--- src/rtl/slice_serial_subtractor.sv ---
// Multi-cycle WIDTH-bit subtractor (diff = a - b - bin), one SLICE-bit chunk per clock.
// Define SUB_SATURATE_EN to clamp diff to the signed limits on overflow.
module slice_serial_subtractor #(
  parameter int WIDTH = 16,
  parameter int SLICE = 4
) (
  input  logic             clk,
  input  logic             rst,
  input  logic             in_valid,
  output logic             in_ready,
  input  logic [WIDTH-1:0] a,
  input  logic [WIDTH-1:0] b,
  input  logic             bin,
  output logic             out_valid,
  input  logic             out_ready,
  output logic [WIDTH-1:0] diff,
  output logic             bout,
  output logic             ovf,
  output logic             zero
);

  localparam int N  = WIDTH / SLICE;
  localparam int CW = (N > 1) ? $clog2(N) : 1;

  typedef enum logic [1:0] {IDLE, RUN, DONE} state_t;

  state_t           state_q;
  logic [CW-1:0]    cnt_q;
  logic             carry_q;
  logic [WIDTH-1:0] a_q, b_q, diff_q;
  logic             bout_q, ovf_q, zero_q;

  int unsigned      base;
  logic [SLICE-1:0] a_s, b_s;
  logic [SLICE:0]   sum;
  logic [WIDTH-1:0] diff_d, res_d;
  logic             ovf_d;

  // Subtraction as a + ~b + carry, with the carry seeded from ~bin at accept.
  always_comb begin
    base   = 32'(cnt_q) * 32'(SLICE);
    a_s    = SLICE'(a_q >> base);
    b_s    = SLICE'(b_q >> base);
    sum    = {1'b0, a_s} + {1'b0, ~b_s} + {{SLICE{1'b0}}, carry_q};
    diff_d = (diff_q & ~(WIDTH'({SLICE{1'b1}}) << base))
           | (WIDTH'(sum[SLICE-1:0]) << base);
    ovf_d  = (a_q[WIDTH-1] != b_q[WIDTH-1]) && (diff_d[WIDTH-1] != a_q[WIDTH-1]);
    res_d  = diff_d;
`ifdef SUB_SATURATE_EN
    if (ovf_d) res_d = {a_q[WIDTH-1], {(WIDTH-1){~a_q[WIDTH-1]}}};
`endif
  end

  always_ff @(posedge clk) begin
    if (rst) begin
      state_q <= IDLE;
      cnt_q   <= '0;
      carry_q <= 1'b0;
      a_q     <= '0;
      b_q     <= '0;
      diff_q  <= '0;
      bout_q  <= 1'b0;
      ovf_q   <= 1'b0;
      zero_q  <= 1'b0;
    end else begin
      case (state_q)
        IDLE: begin
          if (in_valid) begin
            a_q     <= a;
            b_q     <= b;
            carry_q <= ~bin;
            cnt_q   <= '0;
            state_q <= RUN;
          end
        end
        RUN: begin
          carry_q <= sum[SLICE];
          if (cnt_q == CW'(N - 1)) begin
            diff_q  <= res_d;
            bout_q  <= ~sum[SLICE];
            ovf_q   <= ovf_d;
            zero_q  <= (res_d == '0);
            state_q <= DONE;
          end else begin
            diff_q <= diff_d;
            cnt_q  <= cnt_q + CW'(1);
          end
        end
        DONE: begin
          if (out_ready) state_q <= IDLE;
        end
        default: state_q <= IDLE;
      endcase
    end
  end

  assign in_ready  = (state_q == IDLE) && !rst;
  assign out_valid = (state_q == DONE);
  assign diff      = diff_q;
  assign bout      = bout_q;
  assign ovf       = ovf_q;
  assign zero      = zero_q;

endmodule

--- config.mk ---
export PLATFORM = ihp-sg13g2
export DESIGN_NAME = slice_serial_subtractor
export DESIGN_NICKNAME = d
export VERILOG_FILES = /design/src/rtl/slice_serial_subtractor.sv
export SDC_FILE = /design/constraint.sdc
export NUM_CORES = 1
export LEC_CHECK = 0
export BUFFER_PORTS_ARGS = -buffer_cell sg13g2_buf_4
export CAP_MARGIN = 20
export CELL_PAD_IN_SITES_DETAIL_PLACEMENT = 0
export CELL_PAD_IN_SITES_GLOBAL_PLACEMENT = 2
export CORE_UTILIZATION = 40
export CTS_BUF_LIST = sg13g2_buf_8
export CTS_CLUSTER_DIAMETER = 60
export DETAILED_ROUTE_END_ITERATION = 7
export GPL_TIMING_DRIVEN = 0
export PLACE_DENSITY = 0.89
export SYNTH_ARGS = -nofsm -noshare
export SYNTH_HDL_FRONTEND = slang
export SYNTH_SLANG_ARGS = --single-unit
--- constraint.sdc ---
create_clock -name clk -period 2.65 [get_ports clk]
set_input_delay 0.1325 -clock clk [delete_from_list [all_inputs] [get_ports clk]]
set_output_delay 0.1325 -clock clk [all_outputs]
set_load 0.02 [all_outputs]
==> results of run 1 <==
==> final timing paths <==
| kind | slack, ns | cells past startpoint | endpoint | start |
|---|---|---|---|---|
| hold reg to reg | 0.30 | 2 | a_q[2] | a_q[2] |
| setup / recovery | 0.62 | 10 | ovf | cnt_q[1] |
| hold / removal | 0.12 | 3 | a_q[0] | a[0] |
| setup reg to reg | 0.62 | 10 | ovf | cnt_q[1] |
==> worst max-delay path: stages (launching register included) <==
cell,delay (ns)
dfrbpq_1,0.17
buf_2,0.08
buf_1,0.25
mux4_1,0.26
nor2b_1,0.13
nor4_2,0.08
o21ai_1,0.17
xnor2_1,0.41
and3_1,0.21
nor3_1,0.04
nor3_1,0.09
==> final cells by class <==
class / instances / area share, %
Buffer: 20 / 2.70
Tie cell: 56 / 5.87
Clock buffer: 9 / 3.07
Inverter: 10 / 0.786
Multi-Input combinational cell: 248 / 34.2
Timing Repair Buffer: 74 / 13.7
Sequential cell: 56 / 39.6
==> synth_stat cells <==
cell type  count
nor3_1        18
mux2_1         1
inv_1         10
dfrbpq_1      56
o21ai_1        7
a22oi_1        1
mux4_1         8
buf_1         17
nand3_1        3
xor2_1         3
buf_16         1
nor2b_1        9
nor4_2         1
xnor2_1        5
nand2_1       82
a221oi_1       1
tiehi          1
a21o_1         1
and3_1         2
a21oi_1       51
nor2_1        33
and2_1         3
buf_2          2
or2_1          6
or3_1          1
nand2b_1       8
nor4_1         4
==> cell families after synthesis <==
family / share of synthesized area (%)
compound gates: 10.5
other cells: 0.135
simple gates: 25.5
flops: 51.2
mux: 6.03
xor+xnor: 2.17
buf+inv: 4.50
==> stage by stage <==
stage	worst slack, ns	power, mW	hold slack, ns	cell area, um2	utilization [%]
after detailed placement	0.601	1.48	0.288	6710	51.4
after floorplan	1.09	1.37	0.238	5760	-
after global routing	0.405	2.00	0.0978	6920	53.0
final	0.616	1.92	0.121	6920	53.0
after CTS	0.603	1.93	0.111	6920	53.0
after global placement	0.793	1.47	0.287	6590	50.4
==> where the power goes <==
group | internal, mW | switching [mW] | total (mW)
clock | 0.250 | 0.207 | 0.457
sequential | 1.19 | 0.0171 | 1.21
combinational | 0.112 | 0.139 | 0.252
total | 1.56 | 0.363 | 1.92
==> placed cells by master, fill, tap and decap left out, types with 2 or more instances in the layout <==
master / instances
a21oi_1: 51
or2_1: 6
and2_1: 3
nor4_1: 4
xor2_1: 3
nor3_1: 18
buf_1: 34
nand2_1: 82
nand3_1: 3
and3_1: 2
mux4_1: 8
inv_1: 10
buf_8: 9
buf_4: 57
tiehi: 56
buf_2: 2
dfrbpq_1: 56
nor2b_1: 9
xnor2_1: 5
nand2b_1: 8
nor2_1: 33
o21ai_1: 7
==> routing by layer <==
layer	vias to the layer above	part of all wire (%)	GRT usage [%]
Metal5	-	0	0
Metal4	0	1.8	0
Metal3	36	44	11.7
Metal2	1135	54	18.0
Metal1	1396	-	-
==> state kept, by name, indices dropped and copies added, names as in the netlist <==
name and count:
diff 16, ovf 1, b_q 16, carry_q 1, zero 1, bout 1, cnt_q 2, state_q 2
a_q 16
==> impl_metrics.ini, run 1 <==
[status]
outcome = finished, final reports clean

[timing]
slew_violations = 0
rsz0062_at_grt = false
fin_skew_ns = 0.00406
drv_fanout = 0
worst_pin_slew_ns = 0.436
fmax_ghz = 0.492
hold_viol_final = 0
maxSlewHeadroom_pct = 82.6
fin_crit_ns = 2.03
fin_crit_sh_pct = 76.7
tns_ns = 0
setup_viol = 0

[final_layout]
syn2layout_area_growth_pct = 29.1
regArea_um2 = 2740
multi_input_area_um2 = 2370
diodes = 0
num-nets-final = 512
layout-drive-gt1-share_pct = 14.8
fillCellCount = 751
layout.cells.non_filler = 473

[synthesis]
ys_types = 27
synth_seq_area_share_pct = 51.2
netlist_top_cells_area = dfrbpq_1 51%, nand2_1 11%, a21oi_1 8.6%
synthCells = 335
yosys_register_bits = 56
syn_avg_cell_area_um2 = 16.0
syn_area_um2 = 5360
synth_top_area_cell = dfrbpq_1
synth_top_area_share_pct = 51.2
yosysWarnings = 1

[routing]
viasPerCell = 5.43
metal4WireLength_um = 212
wl_per_cell_um = 24.3
wirelength_um = 11500
drtPass1Iterations = 4
drt-metal2-wl_um = 6170
drc = 0
wl_metal3_um = 5100
ant_nets = 0
num_vias = 2567
initialDrtViolationCount = 101

[cts]
cts_buffers = 9
cts_root_buf = buf_8
cts_resized = 0
clk_latency_ns = 0.18
clk_pin_slew_ns = 0.03
clockBufferDepth = 2
ctsHoldBuffers = 0
postCtsSetupRepairBufs = 0
cts_tree = done
cts_num_sinks = 56
h-tree-depth = 3

[power]
power_density_nw_per_um2 = 277
p_leak_nw = 417
irDropWorstVdd_uv = 3130

[critical_path]
crit_fanout = 8
critPathCaptureType = register
cp.arrival_ns = 2.08
crit_type = register to register
startpoint_type = register
cp.required_ns = 2.69

[die]
die_area_um2 = 22700
tap_cells = 0
die_h_um = 151
initial_core_util_pct = 41.0
fp-row-count = 30
die_w_um = 151
coreArea_um2 = 13100
io_pins = 58

[grt]
grt_overflow_total = 0
antenna_found_initial = 0
grt_max_degree = 9
grt_usage_pct = 7.26
grt_pass1_vias = 2786
grt_pass1_wl_um = 18100

[placed_design]
gp_congestion = 0.482
io_buffers = 57
place_inst = 464
dp_hpwl_um = 9210

[hold_path]
hold_class = input pin to register

[run]
drv_cap = 0
(Power assumes the default switching activity.)
==> run 2, diff against run 1 <==
Settings changed: CORE_UTILIZATION 40 to 34, PLACE_DENSITY 0.89 to 0.81.
Clock period 2.65 ns to 1.7 ns, I/O delays scaled along.
==> impl_metrics.ini, run 2 (synthesis results as in run 1) <==
[power]
power_density_nw_per_um2 = 431
power_mw = 3.06
p_leak_nw = 535
irDropWorstVdd_uv = 6750

[status]
outcome = finished, final reports clean

[run]
drv_cap = 0

[final_layout]
fillCellCount = 927
final_util_pct = 46.9
layout_common_cells = 82 x nand2_1, 58 x buf_4, 56 x tiehi
final_common_cell = nand2_1
diodes = 0
syn2layout_area_growth_pct = 32.7
num-nets-final = 527
layout.cells.non_filler = 488
layout-drive-gt1-share_pct = 16.2

[critical_path]
startpoint_type = register
cp.required_ns = 1.74
crit_fanout = 8
ff2ff_path_depth = 10
cp.arrival_ns = 1.68
critPathCaptureType = register
crit_type = register to register

[placed_design]
dp_hpwl_um = 9030
dpl_worst_slack_ns = -0.335
gp_congestion = 0.482
io_buffers = 57
place_inst = 464

[cts]
h-tree-depth = 3
cts_tree = done
clk_pin_slew_ns = 0.03
cts_buffers = 9
cts_num_sinks = 56
clockBufferDepth = 2
clk_latency_ns = 0.18
cts_root_buf = buf_8

[routing]
drc = 0
drtPass1Iterations = 4
num_vias = 2643
wl_per_cell_um = 23.9
ant_nets = 0
wirelength_um = 11700
viasPerCell = 5.42
initialDrtViolationCount = 151

[timing]
maxSlewHeadroom_pct = 85.1
fin_ws_ns = 0.0667
fin_crit_sh_pct = 96.1
drv_fanout = 0
slew_violations = 0
fin_skew_ns = 0.00415
worst_pin_slew_ns = 0.374
setup_viol = 0
fin_crit_ns = 1.63
fmax_ghz = 0.612
hold_viol_final = 0
rsz0062_at_grt = true

[die]
coreArea_um2 = 15200
die_area_um2 = 25800
die_w_um = 161
io_pins = 58
die_h_um = 161
initial_core_util_pct = 35.4
tap_cells = 0
fp-row-count = 32

[grt]
grt_max_degree = 9
top_usage_layer = Metal2
grt_pass1_vias = 2848
antenna_found_initial = 0
grtUsagemetal2_pct = 14.8
grt_pass1_wl_um = 18200
grt_util_metal3_pct = 10.9
grt_usage_pct = 6.32
grt_overflow_total = 0
grt_use_metal4_pct = 0

[hold_path]
whs_path_depth = 3
hold_class = input pin to register
==> run 2: cell types whose count changed in the layout (fill, tap and decap cells not counted) <==
cell / change
nor3_1: -3
buf_2: +1
nor3_2: +3
dfrbpq_2: +1
buf_8: +3
buf_4: +1
dfrbpq_1: -1
buf_1: +10
==> run 2: through the flow <==
stage / hold slack [ns] / instance area (um2) / setup TNS (ns)
2_1_floorplan: 0.191 / 5760 / 0
3_3_place_gp: 0.257 / 6590 / -0.655
3_5_place_dp: 0.260 / 6710 / -1.54
4_1_cts: 0.0605 / 7010 / 0
5_1_grt: 0.0632 / 7110 / -0.0935
6_report: 0.0725 / 7110 / 0
==> run 2: final timing paths <==
path                               start     end  slack, ns
worst max-delay path            cnt_q[0]    zero       0.07
worst min register to register    b_q[0]  b_q[0]       0.30
worst min-delay path                a[4]  a_q[4]       0.07
worst max register to register  cnt_q[0]    zero       0.07
==> run 2: power by group <==
group | total [mW] | internal, mW | switching, mW
clock network | 0.710 | 0.390 | 0.320
registers | 1.89 | 1.86 | 0.0263
logic | 0.466 | 0.231 | 0.235
==> run 2: worst max-delay path, cell delays in order, from the launching register on <==
cell and delay [ns]:
dfrbpq_2 0.20, buf_16 0.09, mux4_1 0.24, and2_1 0.10, nor4_2 0.17, o21ai_1 0.13
xnor2_1 0.14, buf_8 0.10, o21ai_1 0.08, nand3_1 0.10, a221oi_1 0.14
==> run 2: per-layer routing <==
layer	part of all wire (%)	vias to the layer above	wire length, um
Metal2	50	1179	5880
Metal5	0	-	0
Metal1	-	1426	-
Metal3	48	38	5580
Metal4	1.9	0	224
==> run 2: cell type report <==
class / count / area (um2) / share of cell area, %
Buffer: 20 / 187 / 2.63
Inverter: 10 / 54.4 / 0.765
Tie cell: 56 / 406 / 5.71
Multi-Input combinational cell: 248 / 2390 / 33.6
Sequential cell: 56 / 2750 / 38.6
Timing Repair Buffer: 89 / 1120 / 15.7
Clock buffer: 9 / 212 / 2.98
==> run 2: repair_timing <==
item                       CTS  global route
setup endpoints to repair   10             8
pin swaps                    4            10
setup buffers                9             6
hold buffers                 0             0
resized for setup            3             6
==> run 3, diff against run 2 <==
Settings changed: CORE_MARGIN set to 24.
==> impl_metrics.ini, run 3 (synthesis results as in run 1) <==
[status]
outcome = finished, final reports clean

[cts]
cts_tree = done
clockBufferDepth = 2
clk_latency_ns = 0.18
h-tree-depth = 3
cts_num_sinks = 56
clk_pin_slew_ns = 0.03
cts_root_buf = buf_8
cts_buffers = 9

[final_layout]
layout.cells.non_filler = 491
layout-drive-gt1-share_pct = 15.3
multi_input_area_um2 = 2370
num-nets-final = 530
syn2layout_area_growth_pct = 32.3
layout_common_cells = 82 x nand2_1, 57 x buf_4, 56 x tiehi
final_common_cell = nand2_1
regArea_um2 = 2750
fillCellCount = 957
diodes = 0

[timing]
rsz0062_at_grt = true
fin_crit_ns = 1.63
tns_ns = 0
fin_skew_ns = 0.00340
slew_violations = 0
setup_viol = 0
hold_viol_final = 0
drv_fanout = 0
worst_pin_slew_ns = 0.403
fmax_ghz = 0.612
fin_crit_sh_pct = 96.2
maxSlewHeadroom_pct = 83.9
fin_ws_ns = 0.0652

[critical_path]
ff2ff_path_depth = 10
cp_cell_sequence = buf_16, buf_2, buf_8, mux4_1, xnor2_1, xnor2_1, buf_2, o21ai_1, nand3_1, a221oi_1
crit_fanout = 8
cp_slowest_cell = mux4_1
crit_type = register to register
cp.arrival_ns = 1.67
startpoint_type = register
critPathCaptureType = register
crit_path_max_incr_delay_ns = 0.25
cp.required_ns = 1.74

[die]
tap_cells = 0
die_w_um = 174
die_h_um = 174
initial_core_util_pct = 35.4
die_area_um2 = 30100
fp-row-count = 32
io_pins = 58
coreArea_um2 = 15200

[grt]
grt_pass1_vias = 2814
grt_pass1_wl_um = 19100
grt_max_degree = 9
antenna_found_initial = 0
grt_overflow_total = 0
grt_usage_pct = 5.59

[routing]
wl_per_cell_um = 24.7
drtPass1Iterations = 4
viasPerCell = 5.28
wirelength_um = 12100
num_vias = 2593
initialDrtViolationCount = 108
ant_nets = 0
drc = 0

[hold_path]
hold_class = input pin to register
whs_path_depth = 3

[power]
power_density_nw_per_um2 = 428
power_mw = 3.04
p_leak_nw = 532
irDropWorstVdd_uv = 8380

[placed_design]
dpl_worst_slack_ns = -0.348
gp_congestion = 0.496
io_buffers = 57
dp_hpwl_um = 9480
place_inst = 464

[run]
drv_cap = 0
-- run 3: cell count changes in the layout (fill, tap and decap cells not counted), sizes merged --
| cell | before | now |
|---|---|---|
| buf | 118 | 121 |
-- run 3: repair_timing --
item                       4_1_cts  5_1_grt
pin swaps                        4        8
setup endpoints to repair       10        7
resized for setup                4        3
setup buffers                   10        9
cloned                           0        0
hold buffers                     0        0
-- run 3: area by class of cell --
type | instances | share of cell area, %
sequential | 56 | 38.7
timing repair buffer | 92 | 15.8
tie | 56 | 5.73
inverter | 10 | 0.768
buffer | 20 | 2.64
clock buffer | 9 | 2.99
multi-input combinational | 248 | 33.4
-- run 3: final timing paths --
check | start | slack [ns] | end
setup / recovery | cnt_q[0] | 0.07 | zero
hold / removal | a[11] | 0.07 | a_q[11]
setup reg to reg | cnt_q[0] | 0.07 | zero
hold reg to reg | a_q[6] | 0.30 | a_q[6]
-- run 3: critical path, delay by kind of cell (launching register included) --
kind | cells | cell delay, ns
mux | 1 | 0.25
compound gates | 2 | 0.23
xor+xnor | 2 | 0.31
flops | 1 | 0.20
buf+inv | 4 | 0.40
simple gates | 1 | 0.10
-- run 3: per-layer routing --
layer / wire length [um] / track usage, %
Metal5: 2 / 0
Metal4: 218 / 0.131
Metal3: 5890 / 9.73
Metal2: 6030 / 12.8
-- run 3: report_power, final --
part	switching (mW)	internal, mW
sequential	0.0267	1.86
combinational	0.235	0.210
clock	0.314	0.390
total	0.575	2.46
-- run 3: stage by stage --
stage,hold slack [ns],cell area [um2],utilization (%)
6_report,0.0746,7090,46.8
5_1_grt,0.0571,7090,46.8
4_1_cts,0.0629,7010,46.3
3_5_place_dp,0.259,6710,44.3
3_3_place_gp,0.257,6590,43.5
2_1_floorplan,0.191,5760,-
